### src/rtl/vsum_pkg.sv
// Shared types and width helpers for the vectorSum arbiter slice.
// Defaults here match the standard matrix-multiply engine configuration.
package vsum_pkg;

  function automatic int clog2(input int n);
    int r;
    r = 0;
    for (int v = n - 1; v > 0; v = v >> 1) r++;
    return r;
  endfunction

  localparam int DIM_DEF  = 2;
  localparam int W_U_DEF  = 8;
  localparam int NREQ_DEF = 4;
  localparam int LAT_DEF  = 1;

  localparam int ID_W  = clog2(NREQ_DEF);
  localparam int SUM_W = W_U_DEF + clog2(DIM_DEF);

  // Tag id is held wide so any practical NREQ fits without changing the type.
  localparam int TAG_ID_W = 16;

  typedef struct packed {
    logic                valid;
    logic [TAG_ID_W-1:0] id;
  } tag_t;

endpackage

### src/rtl/vector_sum_arbiter_rr_arbiter.sv
// Round-robin arbiter: search starts one past the last granted index.
// The pointer only moves when the caller signals an accepted transfer.
module rr_arbiter
  import vsum_pkg::*;
#(
  parameter  int NREQ = NREQ_DEF,
  localparam int IDW  = clog2(NREQ)
) (
  input  logic            i_clk,
  input  logic            i_rst,
  input  logic [NREQ-1:0] i_req,
  input  logic            i_advance,
  output logic [NREQ-1:0] o_grant,
  output logic [IDW-1:0]  o_idx
);

  logic [IDW-1:0] r_last;
  logic [IDW-1:0] w_cand;
  logic           w_found;

  always_comb begin
    o_grant = '0;
    o_idx   = '0;
    w_found = 1'b0;
    w_cand  = '0;
    for (int k = 1; k <= NREQ; k++) begin
      w_cand = IDW'((int'(r_last) + k) % NREQ);
      if (!w_found && i_req[w_cand]) begin
        w_found         = 1'b1;
        o_idx           = w_cand;
        o_grant[w_cand] = 1'b1;
      end
    end
  end

  always_ff @(posedge i_clk) begin
    if (i_rst)          r_last <= IDW'(NREQ - 1);
    else if (i_advance) r_last <= o_idx;
  end

endmodule

### src/rtl/vector_sum_arbiter.sv
// Shares one vectorSum adder tree among NREQ requesters and tags each sum.
// Optional per-requester grant counters are enabled by VSUM_ARB_STATS_EN.
module vector_sum_arbiter
  import vsum_pkg::*;
#(
  parameter  int DIM  = DIM_DEF,
  parameter  int W_u  = W_U_DEF,
  parameter  int NREQ = NREQ_DEF,
  parameter  int LAT  = LAT_DEF,
  localparam int IDW  = clog2(NREQ),
  localparam int SW   = W_u + clog2(DIM),
  localparam int VW   = DIM * W_u
) (
  input  logic               Clock,
  input  logic               Reset,
  input  logic [NREQ-1:0]    req_valid,
  output logic [NREQ-1:0]    req_ready,
  input  logic [NREQ*VW-1:0] req_vec,
  output logic [VW-1:0]      vs_u,
  input  logic [SW-1:0]      vs_sum,
  output logic               resp_valid,
  output logic [IDW-1:0]     resp_id,
  output logic [SW-1:0]      resp_sum
`ifdef VSUM_ARB_STATS_EN
  ,
  output logic [NREQ*16-1:0] grant_count
`endif
);

  logic [NREQ-1:0] w_req;
  logic [NREQ-1:0] w_grant;
  logic [IDW-1:0]  w_idx;
  logic            w_xfer;
  tag_t            r_tag_p [LAT];

  // Requests are masked during reset so nothing transfers on a reset edge.
  assign w_req     = Reset ? '0 : req_valid;
  assign w_xfer    = |w_grant;
  assign req_ready = w_grant;

  rr_arbiter #(.NREQ(NREQ)) u_rr (
    .i_clk    (Clock),
    .i_rst    (Reset),
    .i_req    (w_req),
    .i_advance(w_xfer),
    .o_grant  (w_grant),
    .o_idx    (w_idx)
  );

  always_comb begin
    vs_u = '0;
    for (int i = 0; i < NREQ; i++)
      if (w_grant[i]) vs_u = req_vec[i*VW +: VW];
  end

  // Stage boundary: tag shift register tracks the adder latency.
  always_ff @(posedge Clock) begin
    if (Reset) begin
      for (int s = 0; s < LAT; s++) r_tag_p[s] <= '0;
    end else begin
      r_tag_p[0] <= '{valid: w_xfer, id: TAG_ID_W'(w_idx)};
      for (int s = 1; s < LAT; s++) r_tag_p[s] <= r_tag_p[s-1];
    end
  end

  // Gated by Reset so a tag accepted just before reset never strobes out.
  assign resp_valid = r_tag_p[LAT-1].valid & ~Reset;
  assign resp_id    = Reset ? '0 : IDW'(r_tag_p[LAT-1].id);
  assign resp_sum   = vs_sum;

`ifdef VSUM_ARB_STATS_EN
  logic [NREQ*16-1:0] r_grant_count;

  always_ff @(posedge Clock) begin
    if (Reset) begin
      r_grant_count <= '0;
    end else begin
      for (int i = 0; i < NREQ; i++)
        if (w_grant[i]) r_grant_count[i*16 +: 16] <= r_grant_count[i*16 +: 16] + 16'd1;
    end
  end

  assign grant_count = r_grant_count;
`endif

endmodule

### config.mk
export PLATFORM = asap7
export DESIGN_NAME = vector_sum_arbiter
export DESIGN_NICKNAME = d
export VERILOG_FILES = /design/src/rtl/vsum_pkg.sv /design/src/rtl/vector_sum_arbiter_rr_arbiter.sv /design/src/rtl/vector_sum_arbiter.sv
export SDC_FILE = /design/constraint.sdc
export NUM_CORES = 1
export LEC_CHECK = 0
export BUFFER_PORTS_ARGS = -buffer_cell BUFx2_ASAP7_75t_R
export CAP_MARGIN = 10
export CORE_MARGIN = 1.2
export CORE_UTILIZATION = 39
export CORNER = TC
export CTS_CLUSTER_SIZE = 20
export DETAILED_ROUTE_END_ITERATION = 7
export GPL_TIMING_DRIVEN = 0
export PLACE_DENSITY = 0.82
export RECOVER_POWER = 100
export SYNTH_ARGS = -nofsm -noshare
export SYNTH_HDL_FRONTEND = slang
export SYNTH_SLANG_ARGS = --single-unit
### constraint.sdc
# times in ps, capacitances in fF
create_clock -name Clock -period 410 [get_ports Clock]
set_clock_uncertainty 5 [all_clocks]
set_input_delay 20.5 -clock Clock [delete_from_list [all_inputs] [get_ports Clock]]
set_output_delay 20.5 -clock Clock [all_outputs]
set_load 0.5 [all_outputs]
## After elaboration in Yosys (flattened, before gate mapping)

Memory sizes are Yosys's and may differ from the RTL's.
Index checks and enable logic that the tools add are counted.

| storage, ports and cells | value |
|---|---|
| memory bits (writable) | 3 |
| register bits | 2 |
| memories | 1 |
| word-level logic and storage cells | 69 |

Memories:

| memory | depth | bits a word | read ports | clocked after Yosys merged registers in | wr ports | line | text |
|---|---|---|---|---|---|---|---|
| r_tag_p | 1 | 3 | 1 | 0 | 1 | vector_sum_arbiter.sv:34 | `tag_t r_tag_p [LAT];` |

| cells by class | value |
|---|---|
| reductions and logical operators | 12 |
| add/sub/neg operators | 4 |
| multiplexer cells | 38 |
| $lt $le $gt $ge | 8 |
| bitwise operators | 5 |

Operator list:

| operator | count |
|---|---|
| $mux W16 | 4 |
| $mux W4 | 5 |
| $mux W1 | 15 |
| $lt A2 B3 Y1 const B | 4 |
| $or A4 B4 Y4 | 3 |
| $mux W2 | 5 |
| $bmux W1 S2 | 4 |
| $demux W1 S2 | 4 |
| $ge A2 B1 Y1 const B | 4 |
| $logic_and A1 B1 Y1 | 7 |
| $add A2 B1 Y2 const B | 2 |
| $add A2 B2 Y2 const B | 2 |
| $reduce_or A4 Y1 | 1 |
| $logic_not A1 Y1 | 3 |
| $mux W3 | 1 |
| $reduce_or A3 Y1 | 1 |
| $and A1 B1 Y1 | 1 |
| $not A1 Y1 | 1 |

## Depth between registers and ports, before layout

Gate-level depths: netlist of run 1.

| depth | value |
|---|---|
| depth after elaboration | 17 |
| mapped depth | 11 |

## Cells and area by module

Synthesis of run 1 repeated with hierarchy kept, for this count alone.

| unflattened totals | value |
|---|---|
| cells, all modules | 150 |
| area, all modules | 17.263 µm² |

Modules (own cells, without submodules):

| module | times used | cells an instance | area an instance (µm²) | sequential area each (µm²) |
|---|---|---|---|---|
| vector_sum_arbiter | 1 | 102 | 12.349 | 0.875 |
| rr_arbiter | 1 | 48 | 4.913 | 0.583 |

## Worst setup path before layout of run 1

Ideal clock, no wire load.

| path | value |
|---|---|
| path type | reg2out |
| start | reg u_rr.r_last[0] |
| end | out vs_u[10] |
| data required time | 384.5 ps |
| arrival time | 325.0 ps |
| cell stages (with the launch flop) | 12 |
| setup slack | 59.5 ps |
| cells stage by stage | DFFHQNx1 -> BUFx6f -> INVx5 -> BUFx12f -> AO21x1 -> AO32x1 -> AO32x1 -> OA22x2 -> BUFx6f -> BUFx12f -> AO222x2 -> AO21x2 |

| between the ends | value |
|---|---|
| elaborated cells between the ends (all ways) | 52 |
| those cells by class | add/sub (4); order compare (8); mux (27); bitwise (3); reduce/logical (10) |

RTL lines:

| what | line | text |
|---|---|---|
| start: declaration | vector_sum_arbiter_rr_arbiter.sv:17 | `logic [IDW-1:0] r_last;` |
| start signal: assignment | vector_sum_arbiter_rr_arbiter.sv:37 | `if (i_rst) r_last <= IDW'(NREQ - 1);` |
| start signal: assignment | vector_sum_arbiter_rr_arbiter.sv:38 | `else if (i_advance) r_last <= o_idx;` |
| parallel branches: the longest is 12 deep, another holds $lt A2 B3 Y1 | -- |  |
| $mux W4 (*) | vector_sum_arbiter_rr_arbiter.sv:28 | `if (!w_found && i_req[w_cand]) begin` |
| named net req_ready[1] | vector_sum_arbiter.sv:17 | `output logic [NREQ-1:0] req_ready,` |
| $mux W16 (*) (3 in a row) | vector_sum_arbiter.sv:53 | `if (w_grant[i]) vs_u = req_vec[i*VW +: VW];` |
| end: declaration | vector_sum_arbiter.sv:19 | `output logic [VW-1:0] vs_u,` |

Mark *: on every way through the listed nets, which the timed path passes. The select of a mux whose other input is x is not followed.

## Worst setup path after layout of run 1

| path | value |
|---|---|
| start | reg u_rr.r_last[0] |
| end | out vs_u[14] |

| between the ends | value |
|---|---|
| longest elaborated chain between the ends | 17 |
| elaborated cells between the ends (all ways) | 52 |
| those cells by class | add/sub (4); order compare (8); mux (27); bitwise (3); reduce/logical (10) |

RTL lines:

| what | line |
|---|---|
| parallel branches: the longest is 12 deep, another holds $lt A2 B3 Y1 | -- |
| $mux W4 (*) | vector_sum_arbiter_rr_arbiter.sv:28 |
| $mux W16 (3 in a row) | vector_sum_arbiter.sv:53 |
| $mux W16 (*) | vector_sum_arbiter.sv:53 |

Mark *: on every way between the ends. The select of a mux whose other input is x is not followed.

==> out/qor.yml, run 1 <==
drv_cap: 0
async_flop_share_pct: 0
yosysUniqueCellTypes: 33
hpwl_um: 455
clock_latency_ps: 35
synth_seq_cells: 5
row_count: 22
min-delay-start: "Reset"
rsz0062_at_grt: "true"
syn2layout_area_growth_pct: 67.5
hold_viol: 0
worst_slew_pin_slew_ps: 50.6
synthCells: 125
path_cells: "BUFx6f, INVx5, BUFx12f, AO21x1, AO32x1, AO32x1, OA22x2, BUFx6f, AO222x2, AO21x2, BUFx3"
fmax_mhz: 2450
fill_cells: 226
cp-start-kind: "flop"
port-buffer-count: 101
reg2reg_from: "u_rr.r_last[0]"
status: "complete, no violations"
htree_levels: 1
switchingPower_mw: 0.131
critPathLaunch: "u_rr.r_last[0]"
grt_usage_pct: 8.46
via_per_inst: 6.68
ys_top_cells_by_count: "AO21x1 (19), AO222x2 (16), BUFx2 (15)"
ys_seq_area_share_pct: 9.68
drc: 0
dp_cells: 270
pwr-share-seq_pct: 8.2
coreArea_um2: 36.6
min_to: "u_rr.r_last[0]"
diodes: 0
min_period_over_period_pct: 99.4
cts_root_buf: "BUFx2"
p_int_mw: 0.235
drt-initial-drc-count: 38
multiInputGateArea_um2: 11.3
antenna_left: 0
cts_sinks: 5
cts_tree: "built"
die_w_um: 8.61
synth_nets: 204
yosysWarnings: 1
grt_pass1_wl_um: 824
hold_class: "in -> reg"
critPathRequiredTime_ps: 385
initial_core_util_pct: 41.2
seq_area_um2: 1.46
p_leak_nw: 22.8
die_y_um: 8.61
critical_path.max_stage_delay_ps: 55
ctsHoldBuffers: 0
drt-wirelength-per-cell_um: 1.93
yosys.area.top_type: "AO222x2"
drive_gt1_share_pct: 75.2
p_comb_share_pct: 87.5
critPathArrivalTime_ps: 382
finalMaxSlewViolations: 0
p_per_area_nw_per_um2: 14500
gp_congestion: 0.580
crit_type: "reg -> out"
setup_violations: 0
nets: 318
die-area_um2: 74.2
relSlewSlack_pct: 84.2
yosysMostFrequentCell: "AO21x1"
crit_path_top_delay_cell: "DFFHQNx1"
r2r_cells: 11
fin_crit_ps: 407
dpl_cell_area_um2: 23.7
stdcell_count: 282
synthFlopType: "DFFHQNx1"
path_clk_slew_ps: 12
cts_buffer_depth: 2
cp_max_fo: 9
finalSetupTns_ps: 0
fin_area_um2: 25.2
drt_wl_total_um: 544
swShare_pct: 35.8
end_kind: "output port"
grt_overflow: 0
synth_area_um2: 15.1
synth_top_area_share_pct: 18.6
pin_count: 111
postSynthAreaPerCell_um2: 0.120
dr.pass1.iters: 4
reg2reg_setup_slack_ps: 72
pwr-share-clk_pct: 4.3
peakVddDrop_v: 0.00345
numCtsBuffers: 3
hold-path-cell-count: 4
vias: 1884
synth_area_leaders: "AO222x2 (19%), AO21x1 (11%), DFFHQNx1 (9.7%), BUFx2 (7.3%), NOR2x1 (5.2%)"
grt_max_degree: 11
reg2reg_to: "u_rr.r_last[1]"
grt_pass1_vias: 1653
fin_hold_ws_ps: 52.2
==> logic make-up after synthesis <==
kind of cell    Yosys count  share of synthesized area (%)
compound gates           65                           55.6
simple gates             29                           18.6
buf+inv                  26                           16.2
flops                     5                           9.68
==> per-layer routing <==
metal / up-vias / track usage [%] / wire (µm)
M1: 722 / - / -
M2: 931 / 20.2 / 192
M3: 192 / 14.2 / 218
M4: 39 / 3.32 / 96
M5: 0 / 3.80 / 37
M6: 0 / 0 / 0
M7: - / 0 / 0
==> metrics by stage <==
step	util [%]	setup WS (ps)	total power, mW
floorplan	-	59.5	0.237
global placement	64.8	21.9	0.313
detailed placement	64.8	25.1	0.315
CTS	66.7	0.432	0.337
global route	69.0	-8.95	0.382
finish	69.0	2.50	0.366
==> cell usage in the layout (no fill, tap or decap), drive strengths merged <==
cell type,instances
BUF,135
AO21,26
AO222,16
NOR2,9
AND2,7
DFFHQN,5
INV,4
AO22,4
AOI22,3
AO32,3
OA21,3
AND4,3
OR3,3
NOR3,2
AOI21,2
AOI211,2
OR2,2
OR4,1
AO211,1
OA211,1
AO31,1
OA22,1
NAND2,1
OAI21,1
AND3,1
AO221,1
==> power by group through the flow <==
stage | sequential, mW | clock, mW | combinational (mW)
after floorplan | 0.0302 | 0 | 0.207
after global placement | 0.0306 | 0 | 0.283
after detailed placement | 0.0304 | 0 | 0.284
after CTS | 0.0301 | 0.0157 | 0.291
after global routing | 0.0306 | 0.0165 | 0.335
final | 0.0302 | 0.0156 | 0.321
==> what timing repair did <==
item                       4_1_cts  5_1_grt
pin swaps                        3        7
resized for setup                5       23
setup buffers                    4        4
setup endpoints to repair       16       16
hold endpoints to repair         0        0
cloned                           0        1
==> critical path: cells and delay by family (launching register included) <==
kind / cells / cell delay, ps
AO/OA/AOI/OAI: 6 / 195
buffers and inverters: 5 / 93
flip-flops: 1 / 55
==> worst max-delay path by stage <==
stage,endpoint,slack (ps),depth (start not counted)
global placement,vs_u[8],22,12
global route,vs_u[8],-9,11
floorplan,vs_u[10],60,11
detailed placement,vs_u[8],25,12
finish,vs_u[14],3,11
CTS,vs_u[8],0.4,12
==> flip-flops by register name, indices dropped and copies added, names as in the netlist <==
register and flops:
r_tag_p 3, u_rr.r_last 2
==> area by class of cell <==
type	count	area share [%]
buffer	21	8.67
clock buffer	4	1.16
inverter	4	0.925
multi-input combinational	94	44.7
sequential	5	5.78
tap	44	5.09
timing repair buffer	110	33.7
Note: power is estimated with default switching activity, not from simulation.
==> run 2, diff against run 1 <==
--- a/config.mk
+++ b/config.mk
@@ -5,15 +5,15 @@
 export SDC_FILE = /design/constraint.sdc
 export NUM_CORES = 1
 export LEC_CHECK = 0
-export BUFFER_PORTS_ARGS = -buffer_cell BUFx2_ASAP7_75t_R
 export CAP_MARGIN = 10
 export CORE_MARGIN = 1.2
-export CORE_UTILIZATION = 39
+export CORE_UTILIZATION = 57
 export CORNER = TC
 export CTS_CLUSTER_SIZE = 20
 export DETAILED_ROUTE_END_ITERATION = 7
+export DONT_BUFFER_PORTS = 1
 export GPL_TIMING_DRIVEN = 0
-export PLACE_DENSITY = 0.82
+export PLACE_DENSITY = 0.78
 export RECOVER_POWER = 100
 export SYNTH_ARGS = -nofsm -noshare
 export SYNTH_HDL_FRONTEND = slang
==> constraint.sdc (replaced) <==
# times in ps, capacitances in fF
create_clock -name Clock -period 360 [get_ports Clock]
set_clock_uncertainty 5 [all_clocks]
set_input_delay 18 -clock Clock [delete_from_list [all_inputs] [get_ports Clock]]
set_output_delay 18 -clock Clock [all_outputs]
set_load 0.5 [all_outputs]
==> run 2 against run 1 <==
Against the previous run: the run now ends with negative setup slack unresolved; via count down 24%; sequential power grew 13%; final cell count is 37% lower; critical path depth unchanged; cell area shrank 29%; core utilization rose by 4.0 points; critical path type unchanged; highest routed layer unchanged.
==> out/qor.yml, run 2 (synthesis gave the netlist of run 1 again) <==
status: "finished, violations left"
violations: "negative setup slack"
p_leak_nw: 16.3  # -28%
largest_register_ffs: 3  # unchanged
drt-initial-drc-count: 71  # +87%
route.m3.wl_um: 184  # -16%
final_util_pct: 73.0  # +4.0 points
stdcell_count: 177  # -37%
cts_buffer_depth: 2  # unchanged
worst_slew_pin_slew_ps: 53.3  # +2.65 ps
finalMaxSlewViolations: 0  # unchanged
fin_crit_ps: 383
diodes: 0  # unchanged
critPathArrivalTime_ps: 360  # -22 ps
dr.pass1.iters: 5  # +1
grt_pass1_vias: 1510  # -8.7%
drt-wirelength-per-cell_um: 2.58  # +34%
via_per_inst: 8.14  # +22%
min_to: "u_rr.r_last[0]"
max_flop_register: "r_tag_p"
antenna_left: 0  # unchanged
critPathRequiredTime_ps: 337  # -47 ps
die_w_um: 7.54  # -12%
peakVddDrop_v: 0.00924  # +170%
drc: 0  # unchanged
end_kind: "output port"
htree_levels: 1  # unchanged
setup_violations: 16  # +16
grt_pass1_wl_um: 660  # -20%
drv_cap: 0  # unchanged
grt_overflow: 0  # unchanged
cts_tree: "built"
cp-start-kind: "flop"
grt_usage_pct: 8.83  # +0.36 points
gp_congestion: 0.519  # -11%
rsz0062_at_grt: "true"
dp_cells: 161  # -40%
cts_root_buf: "BUFx2"
cp_max_fo: 7  # -2
relSlewSlack_pct: 83.3  # -0.83 points
crit_type: "reg -> out"
fin_hold_ws_ps: 32.3  # -19.9 ps
reg2reg_to: "r_tag_p[0][2]"
pin_count: 111  # unchanged
syn2layout_area_growth_pct: 19.6
dpl_cell_area_um2: 16.1  # -32%
path_clk_slew_ps: 12  # about the same
min_period_over_period_pct: 106
setup_ws_ps: -23.2  # -25.7 ps
fmax_mhz: 2610
hpwl_um: 368  # -19%
port-buffer-count: 0  # -100%
drt_wl_total_um: 457  # -16%
grt_max_degree: 11  # unchanged
reg2reg_setup_slack_ps: 25  # -47 ps
coreArea_um2: 24.7  # -33%
cts_sinks: 5  # unchanged
drive_gt1_share_pct: 59.6  # -16 points
r2r_cells: 10  # -1
ctsHoldBuffers: 0  # unchanged
reg.largest.list: "r_tag_p x3, u_rr.r_last x2"
clock_latency_ps: 36  # about the same
reg2reg_from: "u_rr.r_last[0]"
nets: 221  # -31%
mostFrequentLayoutCells: "AO21x1 (17), BUFx2 (16), AO222x2 (16), BUFx3 (11)"
p_per_area_nw_per_um2: 19500  # +34%
final_common_cell: "AO21x1"
hold_class: "in -> reg"
m2_length_um: 125  # -35%
hold_viol: 0  # unchanged
post-place-ws_ps: -3.29  # -28.4 ps
vias: 1440  # -24%
finalSetupTns_ps: -346  # -346 ps
hold-path-cell-count: 3  # -1
die-area_um2: 56.9  # -23%
min-delay-start: "Reset"
initial_core_util_pct: 61.1  # +20 points
row_count: 18  # -18%
finalPower_mw: 0.351  # -4.1%
die_y_um: 7.54  # -12%
numCtsBuffers: 3  # unchanged
routed-wl-m4_um: 80  # -17%
fin_area_um2: 18.0  # -29%
==> run 2: cell types whose count changed in the layout (fill, tap and decap cells not counted) <==
cell / before / now
AO22x2: 2 / 3
AO21x1: 18 / 17
AO21x2: 8 / 9
AO22x1: 2 / 1
BUFx3: 27 / 11
BUFx2: 101 / 16
BUFx6f: 5 / 9
==> run 2: what timing repair did <==
action,CTS,global route
endpoints found under the setup margin,17,17
resized for setup,13,3
gates cloned,1,1
setup buffers,7,4
pin swaps,10,7
==> run 2: how the worst max path moves through the flow <==
stage                         from  endpoint  slack, ps  cells after the start
floorplan           u_rr.r_last[0]  vs_u[10]         12                     11
global placement    u_rr.r_last[0]  vs_u[13]         -2                     11
detailed placement  u_rr.r_last[0]  vs_u[10]         -3                     11
CTS                 u_rr.r_last[0]  vs_u[14]        -23                      9
global route        u_rr.r_last[0]   vs_u[8]        -34                     11
finish              u_rr.r_last[0]   vs_u[8]        -23                     11
==> run 2: critical path, cell delays in order, from the launching register on <==
cell and delay (ps):
DFFHQNx1 53, BUFx6f 24, INVx5 9, BUFx12f 18, AO21x1 24, BUFx3 21
AOI22x1 21, OA21x2 29, AOI211x1 16, BUFx2 36, AO222x2 44, AO21x2 25
==> run 2: metal layers <==
layer / track usage [%] / part of all wire [%] / up-vias
M7: 0 / 0 / -
M6: 0 / 0 / 0
M5: 7.58 / 15 / 0
M4: 6.39 / 18 / 61
M3: 15.1 / 40 / 181
M2: 15.2 / 27 / 670
M1: - / - / 528
==> run 2: area by class of cell <==
type                    count  area, µm²
multi-input cells          94       11.3
well taps                  36       1.05
plain buffers              21       2.32
inverters                   4      0.233
clock buffers               4      0.292
repair buffers             13       1.36
flip-flops and latches      5       1.46
fillers                   125       6.66
==> run 2: report_power, final <==
| group | internal (mW) | switching, mW | leakage, nW |
|---|---|---|---|
| logic | 0.175 | 0.124 | 14.9 |
| clock network | 0.0111 | 0.00667 | 0.273 |
| registers | 0.0310 | 0.00326 | 1.13 |
==> run 3, diff against run 2 <==
--- a/config.mk
+++ b/config.mk
@@ -9,12 +9,14 @@
 export CORE_MARGIN = 1.2
 export CORE_UTILIZATION = 57
 export CORNER = TC
+export CTS_BUF_LIST = BUFx16f_ASAP7_75t_R
 export CTS_CLUSTER_SIZE = 20
 export DETAILED_ROUTE_END_ITERATION = 7
 export DONT_BUFFER_PORTS = 1
 export GPL_TIMING_DRIVEN = 0
 export PLACE_DENSITY = 0.78
 export RECOVER_POWER = 100
+export SETUP_SLACK_MARGIN = 50.0
 export SYNTH_ARGS = -nofsm -noshare
 export SYNTH_HDL_FRONTEND = slang
 export SYNTH_SLANG_ARGS = --single-unit
==> run 3 against run 2 <==
Against the previous run: the flow still finishes with violations (negative setup slack); highest routed layer unchanged; sequential share of layout area fell by 0.35 points; critical path depth did not move; combinational power rose by 3%; die area did not move; non-clock buffer count fell by 1; core utilization rose by 3.3 points.
==> out/qor.yml, run 3 (synthesis gave the netlist of run 1 again) <==
r2r_cells: 12  # +2
final_common_cell: "AO21x1"
coreArea_um2: 24.7  # unchanged
stdcell_count: 176  # -0.56%
min_period_over_period_pct: 108  # +1.3 points
grt_overflow: 0  # unchanged
numCtsBuffers: 3  # unchanged
critical_path.max_stage_delay_ps: 52  # -2 ps
drv_cap: 0  # unchanged
p_per_area_nw_per_um2: 21900  # +12%
crit_type: "reg -> out"
relSlewSlack_pct: 83.7  # +0.32 points
grt_max_degree: 11  # unchanged
finalSetupTns_ps: -419  # -73.3 ps
peakVddDrop_v: 0.0132  # +43%
cp-start-kind: "flop"
drt_wl_total_um: 468  # +2.4%
worst-path-buf-inv: 5  # unchanged
diodes: 0  # unchanged
routed-wl-m4_um: 74  # -7.5%
reg2reg_setup_slack_ps: 19  # -5 ps
grt_pass1_wl_um: 678  # +2.7%
finalMaxSlewViolations: 0  # unchanged
m2_length_um: 130  # +4.0%
p_leak_nw: 17.8  # +9.2%
setup_ws_ps: -28.0  # -4.84 ps
dr.pass1.iters: 4  # -1
grt_pass1_vias: 1497  # -0.86%
drive_gt1_share_pct: 57.9  # -1.7 points
port-buffer-count: 0  # unchanged
finalPower_mw: 0.411  # +17%
initial_core_util_pct: 61.1  # unchanged
fin_hold_ws_ps: 34.4  # +2.16 ps
fin_crit_ps: 388  # +4.84 ps
seq_area_um2: 1.46  # unchanged
post-place-ws_ps: -0.740  # +2.55 ps
hold-path-cell-count: 3  # unchanged
reg.largest.list: "r_tag_p x3, u_rr.r_last x2"
hold_class: "in -> reg"
worst_slew_pin_slew_ps: 52.3  # -1.02 ps
die_y_um: 7.54  # unchanged
path_clk_slew_ps: 7  # -5 ps
htree_levels: 1  # unchanged
drc: 0  # unchanged
critPathArrivalTime_ps: 365  # +5 ps
status: "finished, violations left"
path_delay_family: "compound AO/OA/AOI/OAI gates"
min-delay-start: "Reset"
drt-wirelength-per-cell_um: 2.66  # +3.0%
reg2reg_from: "u_rr.r_last[0]"
hpwl_um: 372  # +1.3%
cts_buffer_depth: 2  # unchanged
drt-initial-drc-count: 14  # -80%
cts_tree: "built"
fmax_mhz: 2580  # -1.2%
syn2layout_area_growth_pct: 24.9
pin_count: 111  # unchanged
reg2reg_to: "u_rr.r_last[1]"
dp_cells: 161  # unchanged
clock_latency_ps: 34  # -2 ps
via_per_inst: 8.20  # +0.85%
multiInputGateArea_um2: 11.3  # -0.13%
setup_violations: 16  # unchanged
crit_path_top_delay_cell: "DFFHQNx1"
rsz0062_at_grt: "true"
end_kind: "output port"
mostFrequentLayoutCells: "AO21x1 (17), AO222x2 (16), BUFx2 (11), BUFx3 (10)"
row_count: 18  # unchanged
gp_congestion: 0.522  # +0.69%
max_flop_register: "r_tag_p"
fill_cells: 126  # +0.80%
antenna_left: 0  # unchanged
cts_root_buf: "BUFx16f"
violations: "negative setup slack"
min_to: "u_rr.r_last[0]"
cp_max_fo: 7  # unchanged
ctsHoldBuffers: 0  # unchanged
route.m3.wl_um: 192  # +4.3%
vias: 1444  # +0.28%
cts_sinks: 5  # unchanged
nets: 220  # -0.45%
fin_area_um2: 18.8  # +4.5%
path_cells: "BUFx6f, INVx5, BUFx6f, AO32x1, AO32x1, AO32x1, OA22x2, BUFx6f, BUFx12f, AO222x2, AO21x2"
die-area_um2: 56.9  # unchanged
die_w_um: 7.54  # unchanged
largest_register_ffs: 3  # unchanged
grt_usage_pct: 9.19  # +0.37 points
critPathRequiredTime_ps: 337  # about the same
hold_viol: 0  # unchanged
dpl_cell_area_um2: 16.1  # +0.18%
final_util_pct: 76.2  # +3.3 points
run 3: changes by cell type in the layout (fill, tap and decap cells not counted), sizes merged:
cell / delta
BUF: -2
INV: +1
run 3: worst max path at each step:
stage                              start  endpoint  depth (start not counted)
after global routing      u_rr.r_last[0]  vs_u[13]                         11
after detailed placement  u_rr.r_last[0]  vs_u[13]                         11
after global placement    u_rr.r_last[0]   vs_u[8]                         11
after floorplan           u_rr.r_last[0]  vs_u[10]                         11
after CTS                 u_rr.r_last[0]  vs_u[13]                         11
final                     u_rr.r_last[0]  vs_u[13]                         11
run 3: timing repair:
item | 4_1_cts | 5_1_grt
setup endpoints to repair | 24 | 24
cloned | 1 | 1
pin swaps | 8 | 12
setup buffers | 8 | 1
gates resized for setup | 8 | 10
run 3: cell type report:
type / count / area share, %
multi-input cells: 94 / 60.0
clock buffers: 3 / 5.12
inverters: 4 / 1.24
repair buffers: 11 / 6.59
flip-flops and latches: 5 / 7.75
well taps: 36 / 5.58
clock inverters: 1 / 0.233
plain buffers: 22 / 13.5
run 3: report_power, final:
part | total, mW | internal [mW] | switching [mW]
Clock | 0.0698 | 0.0578 | 0.0120
Combinational | 0.307 | 0.182 | 0.125
Sequential | 0.0345 | 0.0312 | 0.00330
Total | 0.411 | 0.271 | 0.141
run 3: metal layers:
layer  track usage [%]  share of wire (%)  up-vias
M1                   -                  -      526
M2                16.0                 28      687
M3                16.1                 41      165
M4                6.17                 16       66
M5                7.65                 15        0
M6                   0                  0        0
M7                   0                  0        -
run 3: worst reg2reg max path, delay by kind of cell, from the launching register on:
| family | cells | stage delay, ps |
|---|---|---|
| flip-flops | 1 | 52 |
| buffers and inverters | 6 | 107 |
| AO/OA/AOI/OAI | 6 | 162 |
